$ cat config.mk
export PLATFORM = asap7
export DESIGN_NAME = pam_demod_param_flat
export DESIGN_NICKNAME = d
export VERILOG_FILES = /design/src/rtl/pam_demod_param_pkg.sv /design/src/rtl/pam_demod_param_if.sv /design/src/rtl/pam_demod_param_moving_avg.sv /design/src/rtl/pam_demod_param.sv /design/src/flat_wrapper.sv
export SDC_FILE = /design/constraint.sdc
export NUM_CORES = 1
export LEC_CHECK = 0
export BUFFER_PORTS_ARGS = -buffer_cell BUFx2_ASAP7_75t_R
export CAP_MARGIN = 30
export CORE_MARGIN = 1
export CORE_UTILIZATION = 60
export CORNER = TC
export DETAILED_ROUTE_END_ITERATION = 10
export PLACE_DENSITY = 0.8
export SLEW_MARGIN = 20
export SYNTH_ARGS = -nofsm -noshare
export SYNTH_HDL_FRONTEND = slang
export SYNTH_HIERARCHICAL = 1
export SYNTH_MINIMUM_KEEP_SIZE = 0
export SYNTH_SLANG_ARGS = --single-unit
export TNS_END_PERCENT = 5
$ cat constraint.sdc
# times in ps, capacitances in fF
create_clock -name clk -period 750 [get_ports clk]
set_input_delay 150 -clock clk [delete_from_list [all_inputs] [get_ports clk]]
set_output_delay 150 -clock clk [all_outputs]
set_load 0.5 [all_outputs]
$ cat src/rtl/pam_demod_param_pkg.sv
// Shared types and helpers for the parametrised M-ary PAM demodulator.
// Thresholds and widths are derived here so the top level and the averager agree.
package pam_pkg;

  typedef enum logic {
    WARMUP = 1'b0,
    RUN    = 1'b1
  } state_t;

  // Default level count; parametrised instances use levels(SYM_BITS).
  localparam int M = 4;

  function automatic int levels(int sym_bits);
    return 1 << sym_bits;
  endfunction

  function automatic int thr(int k, int offset, int step);
    return offset + k * step;
  endfunction

  function automatic int sum_w(int in_w, int avg_log2);
    return in_w + avg_log2;
  endfunction

endpackage

$ cat src/rtl/pam_demod_param_if.sv
// Sample-in / symbol-out bundle for pam_demod_param.
interface pam_demod_param_if #(
  parameter int IN_W     = 8,
  parameter int SYM_BITS = 2
);
  logic                   in_valid;
  logic signed [IN_W-1:0] in_sample;
  logic                   sym_sync;
  logic [SYM_BITS-1:0]    sym_out;
  logic                   sym_valid;
  logic [IN_W-1:0]        avg_out;

  modport master (
    output in_valid, in_sample, sym_sync,
    input  sym_out, sym_valid, avg_out
  );

  modport slave (
    input  in_valid, in_sample, sym_sync,
    output sym_out, sym_valid, avg_out
  );
endinterface

$ cat src/rtl/pam_demod_param_moving_avg.sv
// Power-of-two moving average over rectified magnitudes, with a fill flag
// that rises once the window holds N real samples.
module pam_moving_avg
  import pam_pkg::*;
#(
  parameter int IN_W     = 8,
  parameter int AVG_LOG2 = 3
) (
  input  logic            clk,
  input  logic            rst,
  input  logic            en,
  input  logic [IN_W-1:0] mag,
  output logic [IN_W-1:0] avg,
  output logic            filled
);

  localparam int N  = 1 << AVG_LOG2;
  localparam int SW = sum_w(IN_W, AVG_LOG2);
  localparam int PW = (AVG_LOG2 > 0) ? AVG_LOG2 : 1;
  localparam int FW = AVG_LOG2 + 1;

  logic [IN_W-1:0] win [N];
  logic [PW-1:0]   wr_ptr;
  logic [SW-1:0]   sum;
  logic [FW-1:0]   fill;

  // The slot being overwritten is the oldest sample, so it leaves the sum.
  always_ff @(posedge clk) begin
    if (rst) begin
      for (int i = 0; i < N; i++) win[i] <= '0;
      wr_ptr <= '0;
      sum    <= '0;
      fill   <= '0;
    end else if (en) begin
      win[wr_ptr] <= mag;
      sum         <= sum + SW'(mag) - SW'(win[wr_ptr]);
      wr_ptr      <= (int'(wr_ptr) == N - 1) ? '0 : wr_ptr + 1'b1;
      if (!filled) fill <= fill + 1'b1;
    end
  end

  assign filled = (fill == FW'(N));
  assign avg    = IN_W'(sum >> AVG_LOG2);

endmodule

$ cat src/rtl/pam_demod_param.sv
// M-ary PAM demodulator: rectify, moving-average, slice, one symbol per SPS
// accepted samples, with resync on sym_sync and warm-up strobe suppression.
module pam_demod_param
  import pam_pkg::*;
#(
  parameter int IN_W     = 8,
  parameter int SYM_BITS = 2,
  parameter int AVG_LOG2 = 3,
  parameter int SPS      = 16,
  parameter int OFFSET   = 9,
  parameter int STEP     = 19
) (
  input logic               clk,
  input logic               rst,
  pam_demod_param_if.slave  bus
);

  localparam int LVLS  = levels(SYM_BITS);
  localparam int CNT_W = (SPS > 1) ? $clog2(SPS) : 1;
  localparam logic [CNT_W-1:0] LAST = CNT_W'(SPS - 1);

  if (SPS < (1 << AVG_LOG2)) begin : g_chk_sps
    $error("SPS must be at least the moving-average window length");
  end
  if (thr(LVLS - 2, OFFSET, STEP) >= (1 << (IN_W - 1))) begin : g_chk_thr
    $error("Top decision threshold exceeds the magnitude range");
  end

  state_t              state, state_next;
  logic [CNT_W-1:0]    cnt, cnt_now;
  logic [IN_W-1:0]     mag_now, mag_q, avg, avg_q;
  logic                mag_v, filled;
  logic                dec1, dec2, dec3;
  logic [SYM_BITS-1:0] level, sym_q;
  logic                sym_v_q;

  // Full-width negate so the most negative sample maps to 2**(IN_W-1).
  assign mag_now = bus.in_sample[IN_W-1] ? (~bus.in_sample + 1'b1) : bus.in_sample;
  assign cnt_now = bus.sym_sync ? '0 : cnt;

  pam_moving_avg #(.IN_W(IN_W), .AVG_LOG2(AVG_LOG2)) u_avg (
    .clk    (clk),
    .rst    (rst),
    .en     (mag_v),
    .mag    (mag_q),
    .avg    (avg),
    .filled (filled)
  );

  always_ff @(posedge clk) begin
    if (rst) state <= WARMUP;
    else     state <= state_next;
  end

  always_comb begin
    state_next = state;
    case (state)
      WARMUP:  if (filled) state_next = RUN;
      RUN:     state_next = RUN;
      default: state_next = WARMUP;
    endcase
  end

  always_comb begin
    level = '0;
    for (int k = 0; k < LVLS - 1; k++)
      if (int'(avg_q) > thr(k, OFFSET, STEP)) level = level + 1'b1;
  end

  // Decision flags ride alongside the data and drain even through in_valid gaps.
  always_ff @(posedge clk) begin
    if (rst) begin
      cnt     <= '0;
      mag_q   <= '0;
      mag_v   <= 1'b0;
      dec1    <= 1'b0;
      dec2    <= 1'b0;
      dec3    <= 1'b0;
      avg_q   <= '0;
      sym_q   <= '0;
      sym_v_q <= 1'b0;
    end else begin
      mag_v <= bus.in_valid;
      dec1  <= bus.in_valid && (cnt_now == LAST) && (state == RUN);
      if (bus.in_valid) begin
        mag_q <= mag_now;
        cnt   <= (cnt_now == LAST) ? '0 : cnt_now + 1'b1;
      end
      dec2    <= dec1;
      avg_q   <= avg;
      dec3    <= dec2;
      sym_v_q <= dec3;
      if (dec3) sym_q <= level;
    end
  end

  assign bus.avg_out   = avg_q;
  assign bus.sym_out   = sym_q;
  assign bus.sym_valid = sym_v_q;

endmodule

$ cat src/flat_wrapper.sv
// flat-port wrapper written by rule: the top's interface ports become plain ports
module pam_demod_param_flat import pam_pkg::*;
#(
  parameter int IN_W     = 8,
  parameter int SYM_BITS = 2,
  parameter int AVG_LOG2 = 3,
  parameter int SPS      = 16,
  parameter int OFFSET   = 9,
  parameter int STEP     = 19
)
  (clk, rst, bus_in_valid, bus_in_sample, bus_sym_sync, bus_sym_out, bus_sym_valid, bus_avg_out);
  pam_demod_param_if #(.IN_W(IN_W), .SYM_BITS(SYM_BITS)) bus_i ();
  input logic clk;
  input logic rst;
  input wire logic [$bits(bus_i.in_valid)-1:0] bus_in_valid;
  input wire logic [$bits(bus_i.in_sample)-1:0] bus_in_sample;
  input wire logic [$bits(bus_i.sym_sync)-1:0] bus_sym_sync;
  output wire logic [$bits(bus_i.sym_out)-1:0] bus_sym_out;
  output wire logic [$bits(bus_i.sym_valid)-1:0] bus_sym_valid;
  output wire logic [$bits(bus_i.avg_out)-1:0] bus_avg_out;
  assign bus_i.in_valid = bus_in_valid;
  assign bus_i.in_sample = bus_in_sample;
  assign bus_i.sym_sync = bus_sym_sync;
  assign bus_sym_out = bus_i.sym_out;
  assign bus_sym_valid = bus_i.sym_valid;
  assign bus_avg_out = bus_i.avg_out;
  pam_demod_param #(.IN_W(IN_W), .SYM_BITS(SYM_BITS), .AVG_LOG2(AVG_LOG2), .SPS(SPS), .OFFSET(OFFSET), .STEP(STEP)) u_core (.clk(clk), .rst(rst), .bus(bus_i));
endmodule
==> results of run 1 <==
==> placed cells by master (no fill, tap or decap), types with 4 or more instances in the layout <==
cell type	netlist	layout
AO221x1	4	4
BUFx2	53	23
DFFHQNx1	113	113
AO22x1	8	8
AND2x2	22	22
OAI21x1	51	51
INVx3	0	4
MAJx2	6	6
AOI21x1	14	14
INVx1	98	98
OA211x2	34	34
BUFx10	0	18
OA21x2	60	60
AO21x1	35	35
FAx1	8	8
AND4x1	5	5
OR2x2	16	16
AND3x1	11	11
XOR2x2	4	4
XNOR2x2	16	16
NOR2x1	9	9
NAND2x1	48	48
OR3x1	31	31
OR4x1	9	9
==> routing by layer <==
| layer | vias up | GRT usage (%) |
|---|---|---|
| M4 | 32 | 3.283 |
| M2 | 3024 | 21.27 |
| M5 | 0 | 2.290 |
| M6 | 0 | 0 |
| M1 | 2188 | - |
| M3 | 248 | 19.57 |
| M7 | - | 0 |
==> stage by stage <==
step | utilization (%) | hold WS, ps
floorplan | - | 48.86
global placement | 62.10 | 48.93
detailed placement | 62.10 | 49.25
CTS | 65.85 | 46.17
global route | 65.85 | 46.10
finish | 65.85 | 44.13
==> layout make-up <==
class	instances	area (µm²)	share of cell area (%)
clock buffer	24	4.636	5.128
clock inverter	6	0.5103	0.5644
inverter	99	4.345	4.806
multi-input combinational	406	43.54	48.15
sequential	113	32.95	36.45
tap	86	2.508	2.774
timing repair buffer	25	1.925	2.129
==> critical path, cell delays in order (launching register included) <==
cell	delay, ps
DFFHQNx1	54
INVx1	48
OA211x2	62
OR3x1	30
OA21x2	20
FAx1	74
INVx1	27
FAx1	33
MAJx2	38
AO221x1	31
AO21x1	28
MAJx2	31
MAJx2	32
AND4x1	21
AO21x1	23
XNOR2x2	28
AND2x2	19
==> worst paths after layout <==
path	end	slack, ps	depth (start not counted)
max	u_core/u_avg/sum[10]$_SDFFE_PP0P_	139	16
min	u_core/dec3$_SDFF_PP0_	44	1
max reg2reg	u_core/u_avg/sum[10]$_SDFFE_PP0P_	139	16
min reg2reg	u_core/dec3$_SDFF_PP0_	44	1
==> cells in the mapped netlist, drive strengths merged <==
cell	instances	share of area (%)
AO21	36	3.7
NOR2	9	0.93
XNOR2	19	3.6
OA211	34	4.7
DFFHQN	113	39
MAJ	6	0.93
OAI22	1	0.17
AOI22	1	0.17
OR3	32	3.3
OR2	16	1.6
AND5	1	0.14
INV	99	5.1
AO221	4	0.69
FA	8	1.9
AND2	22	2.3
AND4	5	0.60
AOI21	14	1.9
AO22	8	1.2
AOI211	1	0.21
NAND2	49	5.1
OA21	60	7.2
OR4	10	1.2
XOR2	4	0.76
OAI21	51	7.0
AND3	11	1.1
BUF	55	4.9
OR5	3	0.41
AOI221	1	0.24
==> cells by family after synthesis <==
kind of cell,after synthesis
adder cells (fa/ha/maj),14
buffers and inverters,154
AND/OR/NAND/NOR,158
XOR/XNOR,23
flip-flops,113
AO/OA/AOI/OAI,211
==> registers in the layout, indices dropped and copies added (netlist names), named ones only <==
signal                count
u_core/bus.avg_out        8
u_core/dec2               1
u_core/bus.sym_out        2
u_core/u_avg/sum         11
u_core/u_avg/fill         4
u_core/u_avg/wr_ptr       3
u_core/dec3               1
u_core/state              1
u_core/dec1               1
u_core/mag_q              8
u_core/bus.sym_valid      1
u_core/u_avg/win         64
u_core/mag_v              1
u_core/cnt                4
==> power by group <==
part / leakage, µW / internal (µW) / switching (µW)
Clock: 0.00743 / 130 / 75.8
Sequential: 0.0249 / 188 / 5.53
Combinational: 0.0551 / 46.2 / 47.7
==> impl_metrics.py, run 1 <==
metrics = {
    "outcome": {
        "outcome": "finished, final reports clean",
    },
    "placement": {
        "placed_area_um2": 85.26,
        "hpwlAfterDp_um": 1028,
        "placedCellCount": 729,
        "gp_congestion": 0.5934,
        "post-place-ws_ps": 133.5,
        "port_buffers": 22,
    },
    "worst_setup_path": {
        "critPathLaunchType": "flop",
        "worstSetupPathType": "reg2reg",
        "crit_arrival_ps": 682,
        "cp_max_fo": 15,
        "required_ps": 821,
        "critical_path.endpoint_type": "flop",
    },
    "clock_network": {
        "ctsLongestPathBuffers": 2,
        "numCtsBuffers": 17,
        "clkSinkCount": 113,
        "cts_root_buf": "BUFx4",
        "cts_tree": "done",
        "cts_setup_buffers": 0,
        "cts_resized": 0,
        "holdBufCountCts": 0,
        "clock_latency_ps": 87,
        "h-tree-depth": 4,
        "cts.reportedPaths.clkPinSlew_ps": 14,
    },
    "synthesis": {
        "synth-compound-area-share_pct": 27.24,
        "yosys_register_bits": 113,
        "synth_cell_types": 36,
        "synth_fa_ha_area_share_pct": 2.849,
        "yosys.area_share.simple_pct": 16.77,
        "yosysWarnings": 34,
        "syn_inst": 673,
        "synth_comb_area_leader": "compound AO/OA/AOI/OAI gates",
        "ys_seq_area_share_pct": 38.78,
        "synth_nets": 693,
        "synth_area_um2": 84.96,
        "synth_xor_area_share_pct": 4.393,
        "syn_area_per_cell_um2": 0.1262,
    },
    "floorplan": {
        "rows": 43,
        "io_pins": 23,
        "core-area_um2": 137.3,
        "die_h_um": 13.90,
        "dieWidth_um": 13.90,
        "initial_core_util_pct": 61.88,
        "die_area_um2": 193.2,
    },
    "layout": {
        "n_antenna_cell": 0,
        "final_cells": 759,
        "final_layout_size_suffix_gt1_share_pct": 32.39,
        "fin_area_um2": 90.41,
        "final_nets": 682,
        "fill_cells": 680,
        "synthToLayoutAreaGrowth_pct": 6.418,
    },
    "flow_run": {
        "cap_violations": 0,
    },
    "global_routing": {
        "grt_pass1_wl_um": 2377,
        "grt-ovfl-total": 0,
        "grt_max_degree": 42,
        "grt_usage_pct": 9.528,
        "grt_pass1_vias": 5076,
    },
    "routing": {
        "wl_per_cell_um": 1.922,
        "via_count": 5492,
        "wl_m4_um": 111,
        "drt-initial-drc-count": 157,
        "finalWirelength_um": 1459,
        "route.antenna.remaining_nets": 0,
        "drt_first_pass_iters": 3,
        "drcViolationCount": 0,
        "dr_wl_m3_um": 751,
        "maxUsedRoutingLayer": "M5",
        "avgViaCountPerCell": 7.236,
        "wl_m2_um": 570,
    },
    "timing": {
        "fin_setup_tns_ps": 0,
        "maxSlewViolCount": 0,
        "finalSetupViolations": 0,
        "worst_slack_ps": 139.1,
        "maxSlewHeadroom_pct": 38.83,
        "rsz0062_at_grt": "no",
        "fin_skew_ps": 10.20,
        "timing.final.crit_share_pct": 81.46,
        "worst_pin_slew_ps": 195.7,
        "hold_violations": 0,
        "fmax_mhz": 1637,
        "layout_min_cycle_time_ps": 610.9,
    },
    "worst_hold_path": {
        "hp-start": "u_core/dec2$_SDFF_PP0_",
        "worst_hold_path_type": "reg2reg",
    },
    "power": {
        "cellPowerDensity_nw_per_um2": 5458,
        "vdd_ir_drop_max_uv": 2504,
        "finalPower_uw": 493.4,
        "p_leak_uw": 0.08742,
    },
}
Note: power is estimated with default switching activity, not from simulation.
==> run 2: changes to the inputs <==
Clock period 750 ps to 640 ps, I/O delays scaled along.
==> run 2 against run 1 <==
Clock-buffer cell count fell by 2. Critical path type unchanged. Cell area rose by 0.74%. Die area did not move. Largest power group unchanged. Largest cell class unchanged. Sequential power rose by 18%. Power rose by 16%.
==> impl_metrics.py, run 2 (synthesized netlist as in run 1, its figures left out) <==
metrics = {
    "clock_network": {
        "clock_latency_ps": 83,
        "numCtsBuffers": 17,
        "cts.reportedPaths.clkPinSlew_ps": 14,
        "cts_tree": "done",
        "clkSinkCount": 113,
        "holdBufCountCts": 0,
        "h-tree-depth": 4,
        "cts_setup_buffers": 0,
        "cts_resized": 0,
        "cts_root_buf": "BUFx4",
        "ctsLongestPathBuffers": 2,
    },
    "power": {
        "cellPowerDensity_nw_per_um2": 6306,
        "vdd_ir_drop_max_uv": 2814,
        "finalPower_uw": 574.4,
        "p_leak_uw": 0.08804,
    },
    "layout": {
        "reg_top3": "u_core/u_avg/win x64, u_core/u_avg/sum x11",
        "n_antenna_cell": 0,
        "fill_cells": 690,
        "synthToLayoutAreaGrowth_pct": 7.207,
        "mostFrequentLayoutCell": "DFFHQNx1",
        "largest_reg_flops": 64,
        "mostFrequentLayoutCells": "113 x DFFHQNx1, 97 x INVx1, 60 x OA21x2",
        "regMostFlops": "u_core/u_avg/win",
        "final_layout_size_suffix_gt1_share_pct": 33.43,
        "final_nets": 689,
    },
    "routing": {
        "wl_m4_um": 114,
        "wl_m2_um": 577,
        "avgViaCountPerCell": 7.349,
        "wl_per_cell_um": 1.939,
        "drt-initial-drc-count": 164,
        "drcViolationCount": 0,
        "via_count": 5644,
        "maxUsedRoutingLayer": "M5",
        "dr_wl_m3_um": 769,
        "route.antenna.remaining_nets": 0,
        "finalWirelength_um": 1489,
        "drt_first_pass_iters": 3,
    },
    "global_routing": {
        "grt_pass1_vias": 5190,
        "grt_pass1_wl_um": 2446,
        "grt_usage_pct": 9.750,
        "grt-ovfl-total": 0,
        "grt_max_degree": 42,
    },
    "placement": {
        "port_buffers": 22,
        "hpwlAfterDp_um": 1052,
        "gp_congestion": 0.5895,
    },
    "floorplan": {
        "core-area_um2": 137.3,
        "rows": 43,
        "initial_core_util_pct": 61.88,
        "die_area_um2": 193.2,
        "dieWidth_um": 13.90,
        "io_pins": 23,
        "die_h_um": 13.90,
    },
    "worst_setup_path": {
        "cp_max_fo": 25,
        "required_ps": 708,
        "critical_path.endpoint_type": "flop",
        "slowest_stage": "FAx1",
        "critPathLaunchType": "flop",
        "crit_arrival_ps": 673,
        "cp_slowest_stage_delay_ps": 91,
        "worstSetupPathType": "reg2reg",
        "crit_path_cell_trace": "BUFx3 > NAND2x1 > OA211x2 > OR3x1 > OA21x2 > FAx1 > OR2x2 > OA21x2 > AO21x1 > MAJx2 > MAJx2 > AND4x1 > AO21x1 > XNOR2x2 > AND2x2",
    },
    "timing": {
        "fin_hold_ws_ps": 47.11,
        "maxSlewHeadroom_pct": 37.80,
        "fin_skew_ps": 5.325,
        "fin_setup_tns_ps": 0,
        "rsz0062_at_grt": "no",
        "fmax_mhz": 1652,
        "worst_pin_slew_ps": 199.0,
        "hold_violations": 0,
        "timing.final.crit_share_pct": 94.55,
        "finalSetupViolations": 0,
        "layout_min_cycle_time_ps": 605.1,
        "maxSlewViolCount": 0,
    },
    "outcome": {
        "outcome": "finished, final reports clean",
    },
    "worst_hold_path": {
        "worst_hold_path_type": "reg2reg",
    },
    "flow_run": {
        "cap_violations": 0,
    },
}
-- run 2: area by class of cell --
class / count / area (µm²) / area share, %
clock buffer: 22 / 4.170 / 4.578
timing repair buffer: 32 / 2.479 / 2.721
sequential: 113 / 32.95 / 36.18
tap: 86 / 2.508 / 2.753
inverter: 99 / 4.359 / 4.786
clock inverter: 10 / 1.079 / 1.185
multi-input combinational: 406 / 43.54 / 47.80
-- run 2: worst paths after layout --
kind / cells past startpoint / start / to / slack, ps
worst min register to register: 1 / u_core/dec2$_SDFF_PP0_ / u_core/dec3$_SDFF_PP0_ / 47
worst max register to register: 15 / flop / u_core/u_avg/sum[10]$_SDFFE_PP0P_ / 35
worst min-delay path: 1 / u_core/dec2$_SDFF_PP0_ / u_core/dec3$_SDFF_PP0_ / 47
worst max-delay path: 15 / flop / u_core/u_avg/sum[10]$_SDFFE_PP0P_ / 35
-- run 2: where the power goes --
group	total [µW]	leakage [µW]	internal, µW	switching, µW
combinational	112	0.0559	55.6	56.0
sequential	228	0.0249	221	6.88
clock	235	0.00717	140	94.6
-- run 2: metal layers --
layer / vias to the layer above / global-route usage, %
M2: 3113 / 21.69
M1: 2206 / -
M6: 0 / 0
M3: 284 / 20.08
M5: 0 / 2.526
M7: - / 0
M4: 41 / 3.201
-- run 2: per-stage QoR --
stage	util (%)	std cells	area [µm²]	setup WS, ps
after floorplan	-	673	84.96	23.99
after global placement	62.50	736	85.82	28.84
after detailed placement	62.50	736	85.82	17.25
after CTS	66.33	768	91.07	19.61
after global routing	66.34	768	91.08	13.77
final	66.34	768	91.08	34.85
-- run 2: worst max-delay path: cells and delay by family, from the launching register on --
| kind | cells | cell delay (ps) |
|---|---|---|
| flip-flops | 1 | 77 |
| AO/OA/AOI/OAI | 5 | 133 |
| XOR/XNOR | 1 | 28 |
| adder cells (fa/ha/maj) | 3 | 153 |
| AND/OR/NAND/NOR | 5 | 135 |
| buffers and inverters | 1 | 50 |
==> run 3: changes to the inputs <==
Settings changed: CORE_ASPECT_RATIO set to 0.9, CORE_UTILIZATION 60 to 28, PLACE_DENSITY 0.8 to not set, SLEW_MARGIN 20 to not set.
==> run 3 against run 2 <==
Sequential power about the same. Setup slack better by 3.8 ps. Routed wire length up 0.54%. Global-route usage down 4.7 points. Non-clock buffer count down 1. Sequential cell count unchanged. Die area up 95%. Sequential share of layout area down 0.63 points. Clock power up 14%.
==> impl_metrics.py, run 3 (synthesized netlist as in run 1, its figures left out) <==
metrics = {
    "flow_run": {
        "cap_violations": 0,
    },
    "floorplan": {
        "core-area_um2": 296.6,
        "die_h_um": 18.53,
        "initial_core_util_pct": 28.65,
        "dieWidth_um": 20.36,
        "die_area_um2": 377.2,
        "rows": 60,
        "io_pins": 23,
    },
    "timing": {
        "worst_pin_slew_ps": 174.7,
        "timing.final.crit_share_pct": 93.96,
        "maxSlewHeadroom_pct": 45.42,
        "finalSetupViolations": 0,
        "fmax_mhz": 1663,
        "hold_violations": 0,
        "fin_skew_ps": 4.918,
        "fin_setup_tns_ps": 0,
        "maxSlewViolCount": 0,
        "rsz0062_at_grt": "no",
        "layout_min_cycle_time_ps": 601.4,
        "worst_slack_ps": 38.63,
    },
    "placement": {
        "hpwlAfterDp_um": 1039,
        "placedCellCount": 769,
        "gp_congestion": 0.5363,
        "post-place-ws_ps": 39.39,
        "port_buffers": 22,
        "placed_area_um2": 86.85,
    },
    "worst_setup_path": {
        "crit_path_cell_trace": "INVx1 > OA211x2 > AO21x1 > OA21x2 > FAx1 > INVx1 > FAx1 > MAJx2 > AO221x1 > AO21x1 > MAJx2 > MAJx2 > AND4x1 > AO21x1 > XNOR2x2 > AND2x2",
        "cp_max_fo": 10,
        "worstSetupPathType": "reg2reg",
        "slowest_stage": "FAx1",
        "required_ps": 707,
        "crit_arrival_ps": 669,
        "cp_slowest_stage_delay_ps": 75,
        "critPathLaunchType": "flop",
        "critical_path.endpoint_type": "flop",
    },
    "layout": {
        "fin_util_pct": 31.26,
        "fin_area_um2": 92.70,
        "final_nets": 688,
        "final_layout_size_suffix_gt1_share_pct": 33.19,
        "fill_cells": 1333,
        "reg_top3": "u_core/u_avg/win x64, u_core/u_avg/sum x11",
        "largest_reg_flops": 64,
        "synthToLayoutAreaGrowth_pct": 9.112,
        "n_antenna_cell": 0,
        "regMostFlops": "u_core/u_avg/win",
        "mostFrequentLayoutCells": "113 x DFFHQNx1, 98 x INVx1, 60 x OA21x2",
        "final_cells": 801,
        "mostFrequentLayoutCell": "DFFHQNx1",
    },
    "clock_network": {
        "cts.reportedPaths.clkPinSlew_ps": 14,
        "clkSinkCount": 113,
        "cts_tree": "done",
        "cts_resized": 0,
        "numCtsBuffers": 17,
        "clock_latency_ps": 82,
        "holdBufCountCts": 0,
        "cts_setup_buffers": 0,
        "cts_root_buf": "BUFx4",
        "h-tree-depth": 4,
        "ctsLongestPathBuffers": 2,
    },
    "routing": {
        "drt-initial-drc-count": 91,
        "route.antenna.remaining_nets": 0,
        "finalWirelength_um": 1497,
        "drt_first_pass_iters": 4,
        "wl_per_cell_um": 1.869,
        "wl_m2_um": 690,
        "avgViaCountPerCell": 6.615,
        "drcViolationCount": 0,
        "via_count": 5299,
        "dr_wl_m3_um": 710,
        "wl_m4_um": 57,
        "maxUsedRoutingLayer": "M5",
    },
    "global_routing": {
        "grt_max_degree": 45,
        "grt_pass1_wl_um": 2448,
        "grt_usage_pct": 5.063,
        "grt-ovfl-total": 0,
        "grt_pass1_vias": 4957,
    },
    "worst_hold_path": {
        "worst_hold_path_type": "reg2reg",
        "hp-start": "u_core/dec1$_SDFF_PP0_",
    },
    "power": {
        "p_leak_uw": 0.08967,
        "vdd_ir_drop_max_uv": 2357,
        "cellPowerDensity_nw_per_um2": 6547,
    },
    "outcome": {
        "outcome": "finished, final reports clean",
    },
}
run 3: per-layer routing:
layer,global-route usage [%],vias up
M3,9.753,152
M6,0,0
M2,12.10,2907
M4,1.115,37
M7,0,-
M1,-,2203
M5,1.796,0
run 3: report_power, final:
group,internal (µW),switching (µW)
clock network,179,89.1
registers,221,6.47
logic,55.5,55.9
run 3: area by class of cell:
type,instances,area (µm²),share of cell area (%)
Sequential cell,113,32.95,35.55
Multi-Input combinational cell,406,43.54,46.96
Timing Repair Buffer,31,2.522,2.721
Clock inverter,4,0.2916,0.3146
Tap cell,120,3.499,3.775
Clock buffer,28,5.555,5.992
Inverter,99,4.345,4.687
run 3: worst max-delay path: cells and delay by family (launching register included):
family / cells / cell delay, ps
AO/OA/AOI/OAI: 6 / 183
XOR/XNOR: 1 / 28
adder cells (fa/ha/maj): 5 / 207
buffers and inverters: 2 / 65
flip-flops: 1 / 61
AND/OR/NAND/NOR: 2 / 40
run 3: final timing paths:
path	to	cells after the start	slack (ps)
max	u_core/u_avg/sum[10]$_SDFFE_PP0P_	16	39
min	u_core/dec2$_SDFF_PP0_	1	48
min reg2reg	u_core/dec2$_SDFF_PP0_	1	48
max reg2reg	u_core/u_avg/sum[10]$_SDFFE_PP0P_	16	39
run 3: per-stage QoR:
stage	hold WS (ps)	power [µW]
after CTS	47.39	610.4
after global placement	49.00	344.9
after floorplan	48.86	335.2
after global routing	48.84	622.2
final	47.57	606.9
after detailed placement	49.68	344.7
